### src/rtl/image_sequencer_pkg.sv
`default_nettype none
// ============================================================================
// Module      : image_sequencer_pkg
// Description : Shared types and constants for the timestamp-scheduled frame
//               sequencer: FSM state encoding, queued command record and
//               interrupt bit positions.
// Revision    : 1.0 - initial release
// ============================================================================
package image_sequencer_pkg;

  // Slot field in the queued record is fixed-width so the struct can live in
  // the package; the top zero-extends the (narrower) port value into it.
  localparam int CMD_SLOT_W = 16;

  // irq_status bit positions
  localparam int IRQ_DRAINED = 0;
  localparam int IRQ_LATE    = 1;
  localparam int IRQ_ILLEGAL = 2;
  localparam int IRQ_W       = 3;

  typedef enum logic [2:0] {
    ST_IDLE      = 3'd0,
    ST_WAIT_TIME = 3'd1,
    ST_REQ       = 3'd2,
    ST_WAIT_ACK  = 3'd3,
    ST_SWITCH    = 3'd4
  } seq_state_t;

  typedef struct packed {
    logic [63:0]           timestamp;
    logic [CMD_SLOT_W-1:0] slot;
    logic                  expose;
  } cmd_t;

endpackage : image_sequencer_pkg
`default_nettype wire

### src/rtl/sequencer_cmd_fifo.sv
`default_nettype none
// ============================================================================
// Module      : sequencer_cmd_fifo
// Description : Synchronous first-word-fall-through FIFO of cmd_t records.
//               DEPTH must be a power of two (>= 2) so the pointers wrap
//               naturally.
// Ports       : clk, rst          - clock, synchronous active-high reset
//               push, push_data   - write request (ignored when full)
//               pop, head         - read request (ignored when empty), head
//               level             - registered occupancy 0..DEPTH
//               full, empty       - occupancy flags
// Revision    : 1.0 - initial release
// ============================================================================
module sequencer_cmd_fifo
  import image_sequencer_pkg::*;
#(
  parameter int DEPTH = 16
) (
  input  logic                   clk,
  input  logic                   rst,
  input  logic                   push,
  input  cmd_t                   push_data,
  input  logic                   pop,
  output cmd_t                   head,
  output logic [$clog2(DEPTH):0] level,
  output logic                   full,
  output logic                   empty
);

  localparam int AW = $clog2(DEPTH);
  localparam int LW = AW + 1;

  cmd_t            mem [DEPTH];
  logic [AW-1:0]   wr_ptr;
  logic [AW-1:0]   rd_ptr;
  logic            do_push;
  logic            do_pop;

  assign full    = (level == LW'(DEPTH));
  assign empty   = (level == '0);
  assign do_push = push && !full;
  assign do_pop  = pop && !empty;
  assign head    = mem[rd_ptr];

  always_ff @(posedge clk) begin
    if (do_push) begin
      mem[wr_ptr] <= push_data;
    end
  end

  always_ff @(posedge clk) begin
    if (rst) begin
      wr_ptr <= '0;
      rd_ptr <= '0;
      level  <= '0;
    end else begin
      if (do_push) begin
        wr_ptr <= wr_ptr + 1'b1;
      end
      if (do_pop) begin
        rd_ptr <= rd_ptr + 1'b1;
      end
      case ({do_push, do_pop})
        2'b10:   level <= level + 1'b1;
        2'b01:   level <= level - 1'b1;
        default: level <= level;
      endcase
    end
  end

endmodule : sequencer_cmd_fifo
`default_nettype wire

### src/rtl/image_sequencer.sv
`default_nettype none
// ============================================================================
// Module      : image_sequencer
// Description : Timestamp-scheduled multi-slot frame sequencer. Queued
//               {timestamp, slot, expose} commands are executed when the
//               global time counter reaches the timestamp: the selected frame
//               slot is streamed from DRAM as bounded read bursts, then
//               image_change pulses and, optionally, camera_exposure_start
//               follows after EXPOSURE_DELAY cycles.
// Ports       : s_axi_aclk, image_sender_reset  - clock, sync active-high rst
//               counter, auto_start              - time base, run enable
//               cmd_*                            - command push interface
//               dram_read_*, dram_buffer_full    - DRAM burst request port
//               image_change, camera_exposure_start - event pulses
//               irq_*, late_count                - interrupt / status
//               queue_level, busy                - occupancy / activity
// Revision    : 1.0 - initial release
// ============================================================================
module image_sequencer
  import image_sequencer_pkg::*;
#(
  parameter int                         DRAM_ADDR_WIDTH = 39,
  parameter int                         DRAM_DATA_WIDTH = 128,
  parameter int                         NUM_SLOTS       = 8,
  parameter logic [DRAM_ADDR_WIDTH-1:0] SLOT_BASE       = '0,
  parameter logic [DRAM_ADDR_WIDTH-1:0] SLOT_STRIDE     = 'h10_0000,
  parameter int                         FRAME_BEATS     = 49152,
  parameter int                         BURST_LEN       = 64,
  parameter int                         CMD_DEPTH       = 16,
  parameter int                         EXPOSURE_DELAY  = 4,
  localparam int                        SLOT_W          = $clog2(NUM_SLOTS),
  localparam int                        LEVEL_W         = $clog2(CMD_DEPTH) + 1
) (
  input  logic                       s_axi_aclk,
  input  logic                       image_sender_reset,
  input  logic [63:0]                counter,
  input  logic                       auto_start,
  input  logic                       cmd_valid,
  output logic                       cmd_ready,
  input  logic [63:0]                cmd_timestamp,
  input  logic [SLOT_W:0]            cmd_slot,
  input  logic                       cmd_expose,
  output logic [DRAM_ADDR_WIDTH-1:0] dram_read_addr,
  output logic [7:0]                 dram_read_len,
  output logic                       dram_read_en,
  input  logic                       dram_read_busy,
  input  logic                       dram_buffer_full,
  output logic                       image_change,
  output logic                       camera_exposure_start,
  output logic                       irq_signal,
  output logic [IRQ_W-1:0]           irq_status,
  input  logic [IRQ_W-1:0]           irq_clear,
  output logic [15:0]                late_count,
  output logic [LEVEL_W-1:0]         queue_level,
  output logic                       busy
);

  localparam int AW    = DRAM_ADDR_WIDTH;
  localparam int BPB   = DRAM_DATA_WIDTH / 8;
  localparam int REM_W = $clog2(FRAME_BEATS + 1);
  localparam int EXP_W = $clog2(EXPOSURE_DELAY + 1);

  seq_state_t        state;
  seq_state_t        state_n;

  cmd_t              push_cmd;
  cmd_t              head_cmd;
  logic              fifo_full;
  logic              fifo_empty;
  logic              pop;

  logic [AW-1:0]     cur_addr;
  logic [REM_W-1:0]  remaining;
  logic [63:0]       ts;
  logic              expose;
  logic              first_wait;   // high only on the first WAIT_TIME cycle
  logic              ack_settled;  // high from the second WAIT_ACK cycle on
  logic [EXP_W-1:0]  exp_cnt;

  logic [8:0]        beats;
  logic              slot_illegal;
  logic              issue;
  logic              late_now;
  logic              load_exposure;
  logic [IRQ_W-1:0]  irq_set;

  // --------------------------------------------------------------------------
  // Command queue
  // --------------------------------------------------------------------------
  assign push_cmd = '{timestamp: cmd_timestamp,
                      slot:      CMD_SLOT_W'(cmd_slot),
                      expose:    cmd_expose};

  sequencer_cmd_fifo #(
    .DEPTH (CMD_DEPTH)
  ) u_cmd_fifo (
    .clk       (s_axi_aclk),
    .rst       (image_sender_reset),
    .push      (cmd_valid),
    .push_data (push_cmd),
    .pop       (pop),
    .head      (head_cmd),
    .level     (queue_level),
    .full      (fifo_full),
    .empty     (fifo_empty)
  );

  assign cmd_ready    = !fifo_full;
  assign slot_illegal = (head_cmd.slot >= CMD_SLOT_W'(NUM_SLOTS));

  // Beats in the next burst: whatever is left, capped at BURST_LEN.
  assign beats = (32'(remaining) < 32'(BURST_LEN)) ? 9'(remaining) : 9'(BURST_LEN);

  // --------------------------------------------------------------------------
  // Sequencer FSM
  // --------------------------------------------------------------------------
  always_ff @(posedge s_axi_aclk) begin
    if (image_sender_reset) begin
      state <= ST_IDLE;
    end else begin
      state <= state_n;
    end
  end

  always_comb begin
    state_n       = state;
    pop           = 1'b0;
    issue         = 1'b0;
    image_change  = 1'b0;
    load_exposure = 1'b0;
    late_now      = 1'b0;
    irq_set       = '0;
    case (state)
      ST_IDLE: begin
        if (!fifo_empty && auto_start) begin
          pop = 1'b1;
          if (slot_illegal) begin
            irq_set[IRQ_ILLEGAL] = 1'b1;
          end else begin
            state_n = ST_WAIT_TIME;
          end
        end
      end
      ST_WAIT_TIME: begin
        if (first_wait && (counter > ts)) begin
          irq_set[IRQ_LATE] = 1'b1;
          late_now          = 1'b1;
        end
        if (counter >= ts) begin
          state_n = ST_REQ;
        end
      end
      ST_REQ: begin
        if (!dram_read_busy && !dram_buffer_full) begin
          issue   = 1'b1;
          state_n = ST_WAIT_ACK;
        end
      end
      ST_WAIT_ACK: begin
        // The reader only raises busy the cycle after the strobe, so the
        // first WAIT_ACK cycle never looks at it.
        if (ack_settled && !dram_read_busy) begin
          state_n = (remaining != '0) ? ST_REQ : ST_SWITCH;
        end
      end
      ST_SWITCH: begin
        image_change  = 1'b1;
        load_exposure = expose;
        if (fifo_empty) begin
          irq_set[IRQ_DRAINED] = 1'b1;
        end
        state_n = ST_IDLE;
      end
      default: begin
        state_n = ST_IDLE;
      end
    endcase
  end

  assign dram_read_en = issue;
  assign busy         = (state != ST_IDLE);

  // --------------------------------------------------------------------------
  // Working registers, burst request registers, status
  // --------------------------------------------------------------------------
  always_ff @(posedge s_axi_aclk) begin
    if (image_sender_reset) begin
      cur_addr       <= '0;
      remaining      <= '0;
      ts             <= '0;
      expose         <= 1'b0;
      first_wait     <= 1'b0;
      ack_settled    <= 1'b0;
      dram_read_addr <= '0;
      dram_read_len  <= '0;
      irq_status     <= '0;
      late_count     <= '0;
    end else begin
      first_wait  <= (state != ST_WAIT_TIME) && (state_n == ST_WAIT_TIME);
      ack_settled <= (state == ST_WAIT_ACK);

      if (pop && !slot_illegal) begin
        ts        <= head_cmd.timestamp;
        expose    <= head_cmd.expose;
        cur_addr  <= SLOT_BASE + AW'(head_cmd.slot) * SLOT_STRIDE;
        remaining <= REM_W'(FRAME_BEATS);
      end

      // Request registers are loaded on entry to REQ so they are already
      // valid when the strobe fires, and hold until the next burst.
      if ((state != ST_REQ) && (state_n == ST_REQ)) begin
        dram_read_addr <= cur_addr;
        dram_read_len  <= 8'(beats - 9'd1);
      end

      if (issue) begin
        cur_addr  <= cur_addr + AW'(beats) * AW'(BPB);
        remaining <= remaining - REM_W'(beats);
      end

      // Set wins over a simultaneous clear.
      irq_status <= (irq_status & ~irq_clear) | irq_set;

      if (late_now && (late_count != 16'hFFFF)) begin
        late_count <= late_count + 16'd1;
      end
    end
  end

  assign irq_signal = |irq_status;

  // --------------------------------------------------------------------------
  // Exposure delay: loaded with EXPOSURE_DELAY on the cycle after the
  // image_change pulse, so the pulse on the count of 1 lands exactly
  // EXPOSURE_DELAY cycles after image_change. A reload restarts it.
  // --------------------------------------------------------------------------
  always_ff @(posedge s_axi_aclk) begin
    if (image_sender_reset) begin
      exp_cnt <= '0;
    end else if (load_exposure) begin
      exp_cnt <= EXP_W'(EXPOSURE_DELAY);
    end else if (exp_cnt != '0) begin
      exp_cnt <= exp_cnt - 1'b1;
    end
  end

  assign camera_exposure_start = (exp_cnt == EXP_W'(1));

endmodule : image_sequencer
`default_nettype wire

### config.mk
export PLATFORM = ihp-sg13g2
export DESIGN_NAME = image_sequencer
export DESIGN_NICKNAME = d
export VERILOG_FILES = /design/src/rtl/image_sequencer_pkg.sv /design/src/rtl/sequencer_cmd_fifo.sv /design/src/rtl/image_sequencer.sv
export SDC_FILE = /design/constraint.sdc
export NUM_CORES = 1
export LEC_CHECK = 0
export ABC_AREA = 0
export BUFFER_PORTS_ARGS = -buffer_cell sg13g2_buf_2
export CORE_MARGIN = 24
export CORE_UTILIZATION = 55
export CTS_CLUSTER_SIZE = 8
export DETAILED_ROUTE_END_ITERATION = 8
export MAX_ROUTING_LAYER = Metal4
export PLACE_DENSITY = 0.74
export SLEW_MARGIN = 20
export SYNTH_ARGS = -nofsm -noshare
export SYNTH_HDL_FRONTEND = slang
export SYNTH_HIERARCHICAL = 1
export SYNTH_SLANG_ARGS = --single-unit
export TNS_END_PERCENT = 10
### constraint.sdc
create_clock -name s_axi_aclk -period 3.93 [get_ports s_axi_aclk]
set_clock_uncertainty 0.2 [all_clocks]
set_input_delay 0.9825 -clock s_axi_aclk [delete_from_list [all_inputs] [get_ports s_axi_aclk]]
set_output_delay 0.9825 -clock s_axi_aclk [all_outputs]
set_load 0.01 [all_outputs]
### ihp-sg13g2_excerpts/config.mk
# Excerpt of ihp-sg13g2/config.mk
# The design's config.mk overrides what is set with ?=.
export DONT_USE_CELLS += \
sg13g2_lgcp_1 \
sg13g2_sighold \
sg13g2_slgcp_1 \
sg13g2_dfrbp_2
export IO_PLACER_V ?= Metal2
export IO_PLACER_H ?= Metal3
export MIN_ROUTING_LAYER    ?= Metal2
export MAX_ROUTING_LAYER    ?= Metal5
### ihp-sg13g2_excerpts/tech.lef
# Excerpt of ihp-sg13g2/lef/sg13g2_tech.lef
LAYER Metal1
  TYPE ROUTING ;
  DIRECTION HORIZONTAL ;
  PITCH 0.42 ;
  WIDTH 0.16 ;
END Metal1
LAYER Metal2
  TYPE ROUTING ;
  DIRECTION VERTICAL ;
  PITCH 0.48 ;
  WIDTH 0.20 ;
END Metal2
LAYER Metal3
  TYPE ROUTING ;
  DIRECTION HORIZONTAL ;
  PITCH 0.42 ;
  WIDTH 0.20 ;
END Metal3
LAYER Metal4
  TYPE ROUTING ;
  DIRECTION VERTICAL ;
  PITCH 0.48 ;
  WIDTH 0.20 ;
END Metal4
LAYER Metal5
  TYPE ROUTING ;
  DIRECTION HORIZONTAL ;
  PITCH 0.42 ;
  WIDTH 0.20 ;
END Metal5
# Excerpt of ihp-sg13g2/lef/sg13g2_stdcell.lef
SITE CoreSite
  CLASS CORE ;
  SIZE 0.48 BY 3.78 ;
END CoreSite
### ihp-sg13g2_excerpts/setRC.tcl
# Excerpt of ihp-sg13g2/setRC.tcl
# Resistance in kohm and capacitance in pF, per um of wire. Final timing uses extracted values instead.
set_layer_rc -layer Metal2 -resistance 2.53519E-03 -capacitance 1.69121E-04
set_layer_rc -layer Metal3 -resistance 1.54329E-03 -capacitance 1.82832E-04
set_layer_rc -layer Metal4 -resistance 6.31424E-04 -capacitance 1.66454E-04
set_layer_rc -layer Metal5 -resistance 6.84051E-04 -capacitance 8.57431E-05
set_wire_rc -signal -resistance 2.07259E-03 -capacitance 1.73072E-04
set_wire_rc -clock -resistance 2.48603E-03 -capacitance 1.44812E-04
### ihp-sg13g2_excerpts/cells.lib
/* Parts of the Liberty data used for synthesis and timing (excerpt, values as in the source). It
   holds, for a selection of cell families, the type with the most total area after synthesis of the
   first run. Some cells of the worst setup path after synthesis of the first run are included. Some
   of that path's arcs have their delay table, with only the index points near the path's slews and
   loads. Other cells, attributes and tables are omitted. */
/* ihp-sg13g2/lib/sg13g2_stdcell_typ_1p20V_25C.lib */
library (sg13g2_stdcell_typ_1p20V_25C) {
  delay_model : table_lookup;
  capacitive_load_unit (1,pf);
  leakage_power_unit : "1pW";
  time_unit : "1ns";
  voltage_unit : "1V";
  nom_temperature : 25;
  nom_voltage : 1.2;
  operating_conditions (sg13g2_stdcell_typ_1p20V_25C) {
    process : 1;
    temperature : 25;
    voltage : 1.2;
  }
  lu_table_template (TIMING_DELAY_7x7ds1) {
    variable_1 : input_net_transition;
    variable_2 : total_output_net_capacitance;
  }
  cell (sg13g2_a22oi_1) {
    area : 10.8486;
    cell_leakage_power : 138.865;
    pin (Y) {
      direction : "output";
      function : "!((A1*A2)+(B1*B2))";
    }
    pin (A1) {
      direction : "input";
      capacitance : 0.00310361;
    }
    pin (A2) {
      direction : "input";
      capacitance : 0.00309569;
    }
    pin (B1) {
      direction : "input";
      capacitance : 0.00303787;
    }
    pin (B2) {
      direction : "input";
      capacitance : 0.00301539;
    }
  }
  cell (sg13g2_buf_1) {
    area : 7.2576;
    pin (X) {
      direction : "output";
      function : "A";
      timing () {
        related_pin : "A";
        timing_sense : positive_unate;
        timing_type : combinational;
        cell_rise (TIMING_DELAY_7x7ds1) {
          index_1 ("0.0966, 0.174, 0.3294");
          index_2 ("0.0234, 0.039");
          values ( \
            "0.149228, 0.192875", \
            "0.170779, 0.214343", \
            "0.202704, 0.246186" \
          );
        }
        cell_fall (TIMING_DELAY_7x7ds1) {
          index_1 ("0.0186, 0.0966");
          index_2 ("0.001, 0.0234, 0.039");
          values ( \
            "0.0526983, 0.107891, 0.142774", \
            "0.0854813, 0.142136, 0.177085" \
          );
        }
      }
    }
    pin (A) {
      direction : "input";
      capacitance : 0.00226339;
    }
  }
  cell (sg13g2_buf_16) {
    area : 45.36;
    cell_leakage_power : 1385.39;
    pin (X) {
      direction : "output";
      function : "A";
    }
    pin (A) {
      direction : "input";
      capacitance : 0.0170499;
    }
  }
  cell (sg13g2_dfrbpq_1) {
    area : 48.9888;
    cell_leakage_power : 510.516;
    pin (Q) {
      direction : "output";
      function : "IQ";
    }
    pin (CLK) {
      direction : "input";
      capacitance : 0.00276968;
    }
    pin (D) {
      direction : "input";
      capacitance : 0.00141962;
    }
    pin (RESET_B) {
      direction : "input";
      capacitance : 0.00508666;
    }
    ff (IQ,IQN) {
      clear : "RESET_B'";
      clocked_on : "CLK";
      next_state : "D";
    }
  }
  cell (sg13g2_inv_1) {
    area : 5.4432;
    pin (Y) {
      direction : "output";
      function : "!(A)";
      timing () {
        related_pin : "A";
        timing_sense : negative_unate;
        timing_type : combinational;
        cell_rise (TIMING_DELAY_7x7ds1) {
          index_1 ("0.0186, 0.0966, 0.174, 0.3294");
          index_2 ("0.001, 0.0234, 0.039");
          values ( \
            "0.0205647, 0.0848969, 0.128137", \
            "0.0398334, 0.127379, 0.172342", \
            "0.0494593, 0.16103, 0.211237", \
            "0.06145, 0.213087, 0.276414" \
          );
        }
      }
    }
    pin (A) {
      direction : "input";
      capacitance : 0.00286745;
    }
  }
  cell (sg13g2_mux2_1) {
    area : 18.144;
    cell_leakage_power : 246.339;
    pin (X) {
      direction : "output";
      function : "(!S*A0)+(S*A1)";
    }
    pin (A0) {
      direction : "input";
      capacitance : 0.00278055;
    }
    pin (A1) {
      direction : "input";
      capacitance : 0.00288461;
    }
    pin (S) {
      direction : "input";
      capacitance : 0.00505031;
    }
  }
  cell (sg13g2_or4_1) {
    area : 14.5152;
    pin (X) {
      direction : "output";
      function : "(A+B+C+D)";
      timing () {
        related_pin : "B";
        timing_sense : positive_unate;
        timing_type : combinational;
        cell_fall (TIMING_DELAY_7x7ds1) {
          index_1 ("0.0186, 0.0966");
          index_2 ("0.001, 0.0234, 0.039");
          values ( \
            "0.181325, 0.268258, 0.309495", \
            "0.207851, 0.294941, 0.336359" \
          );
        }
      }
    }
    pin (A) {
      direction : "input";
      capacitance : 0.00258785;
    }
    pin (B) {
      direction : "input";
      capacitance : 0.00249715;
    }
    pin (C) {
      direction : "input";
      capacitance : 0.00246439;
    }
    pin (D) {
      direction : "input";
      capacitance : 0.00238229;
    }
  }
}
Word-level counts from Yosys, hierarchy flattened
Memory sizes are Yosys's and may differ from the RTL's. A register that Yosys moved wholly into a read port is not among the register bits.
Index checks and enable logic that the tools add are counted.

storage, ports and cells
  register bits after elaboration = 207
  bits in writable memories = 1,104
  input port bits = 142
  memories = 1

memories
  memory          words  width  read ports  clocked after Yosys merged registers in  wr ports  line                      RTL
  u_cmd_fifo.mem  16     69     1           1                                        1         sequencer_cmd_fifo.sv:33  cmd_t mem [DEPTH];

operators by class
  $add $sub $neg = 9
  order comparisons = 4
  equal/unequal tests = 13
  multiplexer cells = 32
  bitwise logic cells = 3
  reduce and logical (&&, ||, !) cells = 25

operators by type and width
  cell                     number
  $mux W39                 2
  $ge A64 B64 Y1           1
  $gt A64 B64 Y1           1
  $add A39 B13 Y39         1
  $mux W16                 2
  $mux W3                  8
  $add A16 B1 Y16 const B  1
  $ge A16 B4 Y1 const B    1
  $lt A16 B7 Y1 const B    1
  $ne A16 B16 Y1 const B   1
  $reduce_bool A16 Y1      1
  $sub A16 B9 Y16          1
  $mux W1                  15
  $pmux W3 S4              1
  $logic_and A1 B1 Y1      10
  $pmux W5 S2              1
  $eq A3 B1 Y1 const B     3
  $eq A3 B2 Y1 const B     3
  $mux W9                  1
  $add A4 B1 Y4 const B    2
  $mux W4                  2
  $sub A8 B1 Y8 const B    1
  $reduce_bool A2 Y1       3
  $reduce_bool A3 Y1       2
  other kinds (17)         21

Longest topological paths before layout
Gate-level depths: netlist of the first run.

  depth in word-level cells = 8
  gate-level depth with buffers = 18

By module
The synthesis of the first run kept the hierarchy.

modules (own cells, without submodules)
  module              instances  cells an instance  area an instance (um2)
  sequencer_cmd_fifo  1          3,734              110,953.5
  image_sequencer     1          1,298              19,576.9

Worst setup path before layout of the first run
Ideal clock, no wire load.

  path kind = input -> output
  from = input port dram_read_busy
  to = output port dram_read_en
  data arrival time = 1,693 ps
  required time = 2,748 ps
  setup slack = 1,055 ps
  stages = 5
  path buffers = 3
  path through = or4_1 > buf_1 > buf_1 > inv_1 > buf_1

between the ends
  longest elaborated chain between the ends = 4

ends and longest elaborated chain
  element              line                    RTL
  from (decl)          image_sequencer.sv:46   input logic dram_read_busy,
  $logic_not A1 Y1     image_sequencer.sv:154  if (!dram_read_busy && !dram_buffer_full) begin
  $logic_and A1 B1 Y1  image_sequencer.sv:154
  $mux W1              image_sequencer.sv:154
  $mux W1              image_sequencer.sv:133  case (state)
  to (decl)            image_sequencer.sv:45   output logic dram_read_en,

No other way between the ends.

Use of the excerpt's cells after synthesis of the first run
cells by type
  cell type                      number  area of all instances (um2)
  dfrbpq_1                       1,498   73,385.2
  mux2_1                         1,305   23,677.9
  buf_16                         72      3,265.9
  buf_1                          316     2,293.4
  a22oi_1                        174     1,887.7
  inv_1                          49      266.7
  or4_1                          10      145.2
  types not in the excerpt (31)  1,608   25,608.4
  total                          5,032   130,530.4

Cell delays on the worst setup path before layout of the first run
Ideal clock, no wire load.

start of the path
  path kind = input -> output
  arrival at the input port = 0.9825 ns

arc by arc
  cell type  timing arc  transitions   input transition (ns)  fanout  output load (pF)  arc delay (ns)  arrival at the output (ns)
  or4_1      B -> X      fall -> fall  0.0000                 1       0.0022            0.1798          1.1623
  buf_1      A -> X      fall -> fall  0.0397                 2       0.0046            0.0706          1.2329
  buf_1      A -> X      fall -> fall  0.0256                 10      0.0315            0.1290          1.3619
  inv_1      A -> Y      fall -> rise  0.1039                 9       0.0251            0.1354          1.4973
  buf_1      A -> X      rise -> rise  0.1181                 10      0.0378            0.1955          1.6929

end of the path
  data arrival time = 1.6929 ns
  required time = 2.7475 ns
  setup slack = 1.0546 ns

==> key figures, run 1 <==
STA
  – Tcrit/Tclk final: 87.6%
  – Minimum clock period: 3.44 ns
  – Final-report max-slew violation count: 0
  – Relative slew slack: slightly below 60%
  – Highest Clock Rate: slightly below 0.3 GHz
  – Unrepaired setup endpoints after global routing: false
  – Final setup TNS: 0 ns
  – Final hold violation count: 0
  – Max-fanout violation count: 1
  – Worst-margin pin slew: 1.01 ns
  – Final setup fails: 0
  – WHS: about 0.10 ns

Setup path
  – Delay-heaviest family, CP: buffers and inverters
  – Worst path required time: ~4 ns
  – Crit path top cell by count: buf_1
  – Critical path type: reg -> reg
  – Max incr delay on CP: between 0.3 and 0.4 ns
  – Crit Path Max Fanout: 8
  – Bufs and invs on worst path: 6
  – Arr. time, crit path: roughly 3.5 ns
  – CP cell instances: buf_8 -> buf_1 -> buf_1 -> mux4_1 -> a22oi_1 -> nand2_1 -> nor2_1 -> nand4_1 -> buf_1 -> or2_1 -> nand2_1 -> nor4_1 -> a21oi_1 -> buf_1 -> buf_1 -> nand3_1 -> a21oi_2
  – Worst Setup End Kind: flip-flop
  – Kind of start point of the critical path: flip-flop
  – Slowest-stage cell, CP: dfrbpq_1

Clock tree
  – Max clock buf depth: 4
  – Hold_buf cts: 0
  – Sink Count: between 1000 and 1500
  – Worst-skew pair later-pin latency: 0.44 ns
  – Post-CTS Setup Inserts: 0
  – Root buf cell: buf_16
  – Worst-path clk slew: ~0.030 ns
  – H-tree level count: 5
  – CTS Buf Count: approximately 240
  – CTS tree: built

Logic synthesis
  – Sequential area share after synthesis: between 50% and 60%
  – Synth cell types: 38
  – Yosys Warn Count: 4
  – Yosys top cell area share: between 50% and 60%
  – Flops & latches, synth: ~1500
  – Area leader, netlist: dfrbpq_1
  – Average size of a mapped cell: between 20 and 30 µm²
  – Mapped Cells: ~5000
  – Mapped Area: roughly 130000 µm²
  – Largest cells by area after synthesis: dfrbpq_1, mux2_1, mux4_1
  – Post-synth top flop: dfrbpq_1

Drt
  – Via/cell ratio: 6.11
  – Initial drt markers: between 2000 and 2500
  – Routed Antenna Nets: 0
  – Pre-antenna DRT Iters: 5
  – Vias: about 44000
  – Routed wire length: approximately 250000 µm
  – Wirelength per Cell: 35.2 µm
  – DRC viols: 0

Power
  – PwrDens: approximately 250 nW/µm²
  – Maximum vdd drop: between 3 and 4 mV
  – Pleak: roughly 6.3 µW

Die
  – I/O Pins: around 220
  – Die Wd: about 540 µm
  – Site Rows: around 130
  – Die Span Y: around 540 µm
  – Full die area: between 200000 and 300000 µm²
  – N_taps: 0
  – Initial Util: 55.4%
  – Core Area: around 240000 µm²

Final layout
  – Layout Utilization: between 60% and 70%
  – FILL cells: approximately 10000
  – Final nets: between 7000 and 8000
  – Post-route cell area: about 150000 µm²
  – Layout cell share with drive strength beyond 1: between 8 and 9%
  – Area Overhead vs Synth: 16.2%

Placed design
  – RePlAce Congestion: roughly 0.65
  – DP Area: ~140000 µm²
  – Buffers on Ports: around 210
  – Detailed placement HPWL: 190000 µm

Global route
  – Vias in the first global route: ~48000
  – GRT Total Usage: between 10% and 20%
  – Initial antenna violation count: 2
  – First-pass GRT wire length: about 370000 µm
  – Pin count of the biggest net entering global routing: 17
  – GRT Residual Overflow: 0

Job
  – Max-Cap Viols: 0

Run status
  – Failing checks: fanout limit
  – Status: finished, violations left

Min path
  – Hold Crit Class: reg -> reg
-- where the power goes --
group / total, µW / internal, µW / switching, µW
registers: 22700 / 22300 / 434
clock network: 13500 / 8950 / 4580
logic: 2190 / 1230 / 957
-- cells in the final DEF, fill, tap and decap left out, types with 8 or more instances in the layout --
cell type and instances:
a21oi_1 150, buf_4 14, a21o_1 9, xor2_1 20, inv_1 49, a22oi_1 174
nor4_1 14, tiehi 1498, o21ai_1 109, nor2_1 74, dfrbpq_1 1497, a221oi_1 15
or4_1 10, nor2b_1 72, tielo 16, buf_8 16, buf_16 242, nand2_1 254
nor3_1 31, buf_1 584, buf_2 282, mux2_1 1305, nor3_2 9, nand3b_1 13
nand4_1 42, and2_1 29, a21oi_2 41, xnor2_1 19, nand3_1 74, and4_1 12
or2_1 12, and3_1 8, nand2b_1 68, mux4_1 324, or3_1 26
-- flip-flops by register name, indices dropped and copies added (netlist names), named ones only --
name               count
u_cmd_fifo/mem      1296
ts                    64
cur_addr              35
dram_read_addr        35
late_count            16
remaining             16
dram_read_len          7
u_cmd_fifo/level       5
u_cmd_fifo/rd_ptr      4
u_cmd_fifo/wr_ptr      4
exp_cnt                3
irq_status             3
state                  3
ack_settled            1
expose                 1
first_wait             1
-- synthesized netlist by cell type (all sizes together), types with 40 or more instances --
master / n
a22oi: 174
nand2: 254
nand4: 42
nand2b: 68
mux2: 1305
dfrbpq: 1498
mux4: 324
nor3: 40
inv: 50
a21oi: 191
nand3: 74
buf: 555
o21ai: 109
nor2b: 72
nor2: 74
-- timing repair --
item                                    CTS  global route
resized for setup                         0             3
endpoints found under the setup margin    0            20
endpoints found under the hold margin     0             0
-- per-layer routing --
layer / vias up / track usage, % / wire [µm]
Metal1: 22559 / - / -
Metal2: 20438 / 26.2 / 131000
Metal3: 549 / 18.6 / 116000
Metal4: 0 / 0.161 / 4260
Metal5: - / - / 0
-- worst paths after layout --
path	slack, ns	endpoint	cells past startpoint	startpoint
max	0.49	dram_read_addr[29]	17	flip-flop
min	0.10	remaining[5]	1	remaining[5]
max reg2reg	0.49	dram_read_addr[29]	17	flip-flop
min reg2reg	0.10	remaining[5]	1	remaining[5]
-- metrics by stage --
step           setup WS (ns)  power (µW)  cells
6_report               0.487       38400   7128
5_1_grt               0.0873       39300   7128
4_1_cts                0.153       38400   7126
3_5_place_dp          0.0528       25000   6884
3_3_place_gp          0.0310       24900   6884
2_1_floorplan           1.05       24400   6543
-- worst reg2reg max path, delay by kind of cell (launching register included) --
family          cells  stage delay, ns
flops               1            0.32
compound gates      3            0.38
simple gates        7            1.07
mux                 1            0.20
buf+inv             6            1.13
-- final cells by class --
cell class | instances | area [µm²] | area share, %
Inverter | 50 | 274 | 0.181
Sequential cell | 1498 | 73400 | 48.4
Clock buffer | 242 | 11000 | 7.24
Tie cell | 1514 | 11000 | 7.25
Antenna cell | 2 | 10.9 | 0.00718
Multi-Input combinational cell | 2926 | 48600 | 32.1
Timing Repair Buffer | 896 | 7380 | 4.87
-- cell families (layout without fill, tap and decap cells) --
| group | count (synthesis) | count (layout) | synth area share (%) |
|---|---|---|---|
| multiplexers | 1629 | 1629 | 27.6 |
| flip-flops | 1498 | 1498 | 56.2 |
| AND/OR/NAND/NOR | 760 | 760 | 5.24 |
| buffers and inverters | 605 | 1188 | 6.53 |
| AO/OA/AOI/OAI | 498 | 498 | 3.96 |
| XOR/XNOR | 39 | 39 | 0.434 |
| other | 3 | 1516 | 0.0167 |
Power figures use the tool's default switching activity.
==> run 2: changes to the inputs <==
--- a/config.mk
+++ b/config.mk
@@ -12,4 +12,5 @@
 export CTS_CLUSTER_SIZE = 8
 export DETAILED_ROUTE_END_ITERATION = 8
+export HOLD_SLACK_MARGIN = 0.05
 export MAX_ROUTING_LAYER = Metal4
 export PLACE_DENSITY = 0.74
==> constraint.sdc (replaced) <==
create_clock -name s_axi_aclk -period 3.93 [get_ports s_axi_aclk]
set_clock_uncertainty 0.2 [all_clocks]
set_input_delay 0.5895 -clock s_axi_aclk [delete_from_list [all_inputs] [get_ports s_axi_aclk]]
set_output_delay 0.5895 -clock s_axi_aclk [all_outputs]
set_load 0.01 [all_outputs]
==> run 2 against run 1 <==
The run still ends with fanout limit unresolved; die area stayed put; count of clock-buffer cells in the layout stayed put; total power hardly changed; setup slack worse by 0.12 ns; routed wire length is 1.0% lower.
==> key figures, run 2 (synthesized netlist as in run 1, its figures left out) <==
STA
  – Final hold violation count: 0 (unchanged)
  – Max-fanout violation count: 1 (unchanged)
  – Final setup TNS: 0 ns (unchanged)
  – Final setup fails: 0 (unchanged)
  – Relative slew slack: 60.6% (+1.0 points)
  – Worst-margin pin slew: 0.988 ns (-0.0252 ns)
  – Final-report max-slew violation count: 0 (unchanged)
  – Tcrit/Tclk final: 90.6% (+3.0 points)
  – Minimum clock period: 3.56 ns (+0.119 ns)
  – Unrepaired setup endpoints after global routing: false
  – Final WS setup: 0.368 ns (-0.119 ns)
  – Highest Clock Rate: 0.281 GHz (-3.3%)

Final layout
  – Post-route cell area: 151000 µm² (-0.14%)
  – Cell Count, Final, Fillers Out: 7119 (-0.13%)
  – Final nets: 7256 (-0.12%)
  – FILL cells: 10404 (-0.86%)
  – Layout cell share with drive strength beyond 1: 8.11% (-0.57 points)
  – Most frequent cells in the layout: dfrbpq_1, tiehi, mux2_1
  – Largest register FFs: 1296 (unchanged)
  – Biggest register: u_cmd_fifo/mem
  – Biggest regs: u_cmd_fifo/mem: 1296 flops, ts: 64 flops
  – Area Overhead vs Synth: 16.0%

Drt
  – Routed Antenna Nets: 0 (unchanged)
  – Initial drt markers: 1912 (-8.3%)
  – DRT Metal2 WL: 129000 µm (-1.1%)
  – Wirelength per Cell: 34.9 µm (-0.89%)
  – DRC viols: 0 (unchanged)
  – Metal3 Routed Length: 115000 µm (-0.57%)
  – Vias: 43375 (-0.39%)
  – Via/cell ratio: 6.09 (-0.27%)
  – Routed wire length: 248000 µm (-1.0%)
  – Pre-antenna DRT Iters: 5 (unchanged)
  – WL Metal4: 3850 µm (-9.7%)

Clock tree
  – Worst-path clk slew: 0.02 ns (about the same)
  – Post-CTS Setup Inserts: 0 (unchanged)
  – Sink Count: 1498 (unchanged)
  – Max clock buf depth: 4 (unchanged)
  – Root buf cell: buf_16
  – CTS tree: built
  – H-tree level count: 5 (unchanged)
  – Worst-skew pair later-pin latency: 0.43 ns (about the same)
  – CTS Buf Count: 237 (unchanged)

Placed design
  – Buffers on Ports: 214 (unchanged)
  – Detailed placement HPWL: 188000 µm (-0.88%)
  – RePlAce Congestion: 0.644 (-0.15%)
  – Placed cell count: 6861 (-0.33%)
  – Setup WS pre-CTS: 0.177 ns (+0.125 ns)
  – DP Area: 140000 µm² (-0.31%)

Setup path
  – Bufs and invs on worst path: 5 (-1)
  – Slowest-stage cell, CP: nor4_1
  – CP cell instances: buf_1 -> mux4_1 -> a22oi_1 -> nand2_1 -> nor4_1 -> buf_1 -> nand4_1 -> buf_1 -> or2_1 -> nand2_1 -> nor4_1 -> a21o_1 -> buf_2 -> buf_1 -> o21ai_1 -> a21oi_2
  – Delay-heaviest family, CP: simple AND/OR/NAND/NOR gates
  – Crit path top cell by count: buf_1
  – Crit Path Max Fanout: 8 (unchanged)
  – Max incr delay on CP: 0.36 ns (+0.04 ns)
  – Worst path required time: 4.04 ns (about the same)
  – Arr. time, crit path: 3.67 ns (+0.13 ns)
  – Critical path type: reg -> reg
  – Worst Setup End Kind: flip-flop
  – Kind of start point of the critical path: flip-flop

Die
  – Full die area: 286000 µm² (unchanged)
  – Die Span Y: 535 µm (unchanged)
  – Initial Util: 55.4% (unchanged)
  – Die Wd: 535 µm (unchanged)
  – N_taps: 0 (unchanged)
  – Site Rows: 128 (unchanged)
  – I/O Pins: 219 (unchanged)
  – Core Area: 235000 µm² (unchanged)

Global route
  – Pin count of the biggest net entering global routing: 17 (unchanged)
  – Vias in the first global route: 47329 (-0.42%)
  – Initial antenna violation count: 2 (unchanged)
  – First-pass GRT wire length: 370000 µm (-0.94%)
  – GRT Total Usage: 15.1% (-0.14 points)
  – GRT Residual Overflow: 0 (unchanged)

Run status
  – Failing checks: fanout limit
  – Status: finished, violations left

Power
  – Pleak: 6.32 µW (+0.34%)
  – Maximum vdd drop: 8.58 mV (+140%)
  – PwrDens: 254 nW/µm² (+0.11%)

Min path
  – Hold Crit Class: reg -> reg

Job
  – Max-Cap Viols: 0 (unchanged)
==> run 2: cell count changes in the layout (fill, tap and decap cells not counted), moves of 7 or more <==
cell,change
buf_8,-11
buf_4,-7
buf_2,-22
dlygate4sd3_1,+14
buf_1,+17
==> run 2: worst paths after layout <==
kind,startpoint,end,slack [ns],depth (start not counted)
setup reg to reg,flip-flop,dram_read_addr[25],0.37,16
hold reg to reg,remaining[5],remaining[5],0.10,1
setup / recovery,flip-flop,dram_read_addr[25],0.37,16
hold / removal,remaining[5],remaining[5],0.10,1
==> run 2: metal layers <==
layer | track usage, % | vias up | part of all wire (%)
Metal1 | - | 22538 | -
Metal2 | 25.7 | 20303 | 52
Metal3 | 18.7 | 534 | 46
Metal4 | 0.0947 | 0 | 1.6
Metal5 | - | - | 0
==> run 2: cell type report <==
class,instances,area (µm²),area share [%]
inverter,50,274,0.181
multi-input combinational,2926,48600,32.1
sequential,1498,73400,48.5
clock buffer,242,11000,7.25
antenna,2,10.9,0.00719
timing repair buffer,887,7170,4.73
tie,1514,11000,7.26
==> run 2: report_power, final <==
group          internal, µW  switching, µW  total (µW)
Combinational          1230            957        2190
Clock                  8950           4570       13500
Sequential            22300            432       22700
Total                 32400           5960       38400
==> run 2: timing repair <==
| action | CTS | global route |
|---|---|---|
| resized for setup | 0 | 1 |
| endpoints found under the hold margin | 15 | 2 |
| hold buffers | 12 | 2 |
| endpoints found under the setup margin | 0 | 15 |
==> run 2: stage by stage <==
stage / hold WS (ns) / power (µW) / util (%)
after global placement: 0.0932 / 24900 / 59.5
after floorplan: 0.0743 / 24400 / -
after CTS: 0.0502 / 38400 / 64.3
after global routing: 0.0503 / 39300 / 64.3
final: 0.102 / 38400 / 64.3
after detailed placement: 0.0918 / 25000 / 59.5
==> run 3: changes to the inputs <==
Settings changed: CORE_MARGIN 24 to default.
Clock period 3.93 ns to 3.9 ns, I/O delays scaled along.
==> run 3 against run 2 <==
Register-to-register slack got worse by 0.08 ns; the flow still finishes with violations (fanout limit); global-route usage increased by 0.96 points; worst hold slack improved by 0.0024 ns; routed wire length increased by 1.9%; clock power barely moved; first-iteration DRC count up 4.3%; total power grew 0.88%; cell count fell by 0.14%; maximum frequency down 1.5%; sequential power hardly changed; core utilization is essentially flat.
==> key figures, run 3 (synthesized netlist as in run 1, its figures left out) <==
Run status
  – Status: finished, violations left
  – Failing checks: fanout limit

Setup path
  – Crit path top cell by count: buf_1
  – Arr. time, crit path: 3.72 ns (+0.05 ns)
  – CP cell instances: buf_4 -> buf_1 -> mux4_1 -> a22oi_1 -> nand2_1 -> nor4_1 -> nand4_1 -> buf_1 -> or2_1 -> nand2_1 -> nor4_1 -> a21oi_1 -> buf_1 -> nand3_1 -> a21oi_2
  – Worst reg2reg setup slack: 0.28 ns (-0.08 ns)
  – Critical path type: reg -> reg
  – Crit Reg-Reg Endpoint: dram_read_addr[36]
  – R2R depth: 15 (-1)
  – Slowest-stage cell, CP: nand4_1
  – Crit Path Max Fanout: 8 (unchanged)
  – Bufs and invs on worst path: 4 (-1)
  – Kind of start point of the critical path: flip-flop
  – Crit path to: dram_read_addr[36]
  – Worst Setup End Kind: flip-flop
  – Worst path required time: 4.01 ns (-0.03 ns)
  – Delay-heaviest family, CP: simple AND/OR/NAND/NOR gates
  – Max incr delay on CP: 0.39 ns (+0.03 ns)
  – Number of cells on the critical path: 15 (-1)

Placed design
  – Buffers on Ports: 214 (unchanged)
  – Detailed placement HPWL: 191000 µm (+1.4%)
  – DP Area: 140000 µm² (about the same)
  – RePlAce Congestion: 0.591 (-8.3%)

Clock tree
  – Sink Count: 1498 (unchanged)
  – Root buf cell: buf_16
  – Hold_buf cts: 12 (unchanged)
  – Worst-skew pair later-pin latency: 0.44 ns (about the same)
  – Post-CTS Setup Inserts: 0 (unchanged)
  – CTS Buf Count: 237 (unchanged)
  – CTS tree: built
  – Worst-path clk slew: 0.02 ns (about the same)
  – Resized cells post-CTS: 0 (unchanged)
  – Max clock buf depth: 4 (unchanged)
  – H-tree level count: 5 (unchanged)

STA
  – Unrepaired setup endpoints after global routing: false
  – Final setup fails: 0 (unchanged)
  – Final setup TNS: 0 ns (unchanged)
  – Highest Clock Rate: 0.277 GHz (-1.5%)
  – Final-report max-slew violation count: 0 (unchanged)
  – Worst-margin pin slew: 1.13 ns (+0.143 ns)
  – Max-fanout violation count: 1 (unchanged)
  – Final hold violation count: 0 (unchanged)
  – Minimum clock period: 3.62 ns (+0.0546 ns)
  – Relative slew slack: 54.9% (-5.7 points)
  – Tcrit/Tclk final: 92.7% (+2.1 points)

Drt
  – Initial drt markers: 1994 (+4.3%)
  – Wirelength per Cell: 35.6 µm (+2.1%)
  – Routed wire length: 253000 µm (+1.9%)
  – DRC viols: 0 (unchanged)
  – Pre-antenna DRT Iters: 5 (unchanged)
  – Via/cell ratio: 6.16 (+1.1%)
  – Vias: 43783 (+0.94%)
  – Routed Antenna Nets: 0 (unchanged)

Global route
  – GRT Residual Overflow: 0 (unchanged)
  – Pin count of the biggest net entering global routing: 17 (unchanged)
  – Initial antenna violation count: 1 (-1)
  – First-pass GRT wire length: 374000 µm (+0.96%)
  – GRT Total Usage: 16.1% (+0.96 points)
  – Vias in the first global route: 47363 (+0.072%)

Final layout
  – FILL cells: 10485 (+0.78%)
  – Layout cell share with drive strength beyond 1: 8.12% (+0.010 points)
  – Biggest regs: u_cmd_fifo/mem: 1296 flops, ts: 64 flops
  – Most frequent cells in the layout: dfrbpq_1, tiehi, mux2_1
  – Final nets: 7247 (-0.12%)
  – Post-route cell area: 151000 µm² (about the same)
  – Biggest register: u_cmd_fifo/mem
  – Area Overhead vs Synth: 15.9% (about the same)
  – Largest register FFs: 1296 (unchanged)

Die
  – Site Rows: 128 (unchanged)
  – Full die area: 273000 µm² (-4.8%)
  – Die Wd: 522 µm (-2.4%)
  – Core Area: 235000 µm² (unchanged)
  – N_taps: 0 (unchanged)
  – Die Span Y: 522 µm (-2.4%)
  – Initial Util: 55.4% (unchanged)
  – I/O Pins: 219 (unchanged)

Job
  – Max-Cap Viols: 0 (unchanged)

Power
  – Total power: 38700 µW (+0.88%)
  – Maximum vdd drop: 14.2 mV (+66%)
  – PwrDens: 256 nW/µm² (+0.93%)
  – Pleak: 6.31 µW (-0.21%)

Min path
  – Hold Crit Class: reg -> reg
-- run 3: cell types whose count changed in the layout (fill, tap and decap cells not counted), sizes merged --
cell | previous run | this run
buf | 1115 | 1107
dlygate4sd3 | 14 | 13
antennanp | 2 | 1
-- run 3: final cells by class --
type	count	area, µm²	area share (%)
inverters	50	274	0.181
clock buffers	242	11000	7.25
multi-input cells	2926	48600	32.1
diodes	1	5.44	0.00360
tie cells	1514	11000	7.26
flip-flops and latches	1498	73400	48.5
repair buffers	878	7110	4.70
-- run 3: worst register-to-register path: cells and delay by family, from the launching register on --
family                 cells  stage delay, ns
buffers and inverters      4            0.86
DFF                        1            0.37
muxes                      1            0.29
AOI/OAI and AO/OA          3            0.51
and+or+nand+nor            7            1.27
-- run 3: how the worst min path moves through the flow --
| stage | end | slack [ns] | start | cells after the start |
|---|---|---|---|---|
| after floorplan | cur_addr[11] | 0.07 | cur_addr[11] | 2 |
| after global placement | exp_cnt[0] | 0.1 | exp_cnt[0] | 1 |
| after detailed placement | exp_cnt[0] | 0.1 | exp_cnt[0] | 1 |
| after CTS | u_cmd_fifo/mem[13][21] | 0.05 | cmd_timestamp[4] | 2 |
| after global routing | u_cmd_fifo/mem[13][21] | 0.05 | cmd_timestamp[4] | 2 |
| final | exp_cnt[0] | 0.10 | exp_cnt[0] | 1 |
-- run 3: stage by stage --
step | utilization [%] | std cells | hold WS (ns) | setup slack (ns)
after floorplan | - | 6543 | 0.0743 | 1.47
after global placement | 59.5 | 6853 | 0.0958 | 0.350
after detailed placement | 59.5 | 6853 | 0.0983 | 0.291
after CTS | 64.3 | 7107 | 0.0513 | 0.327
after global routing | 64.3 | 7109 | 0.0533 | 0.0412
final | 64.3 | 7109 | 0.104 | 0.284
-- run 3: power breakdown --
part	total [µW]	switching (µW)	internal (µW)
clock	13700	4630	9020
sequential	22900	437	22400
combinational	2230	979	1250
-- run 3: layer usage --
layer   GRT usage, %  up-vias  wire length [µm]
Metal4        0.0559        0              4390
Metal5             -        -                 0
Metal1             -    22488                 -
Metal3          19.9      602            118000
Metal2          27.4    20693            131000
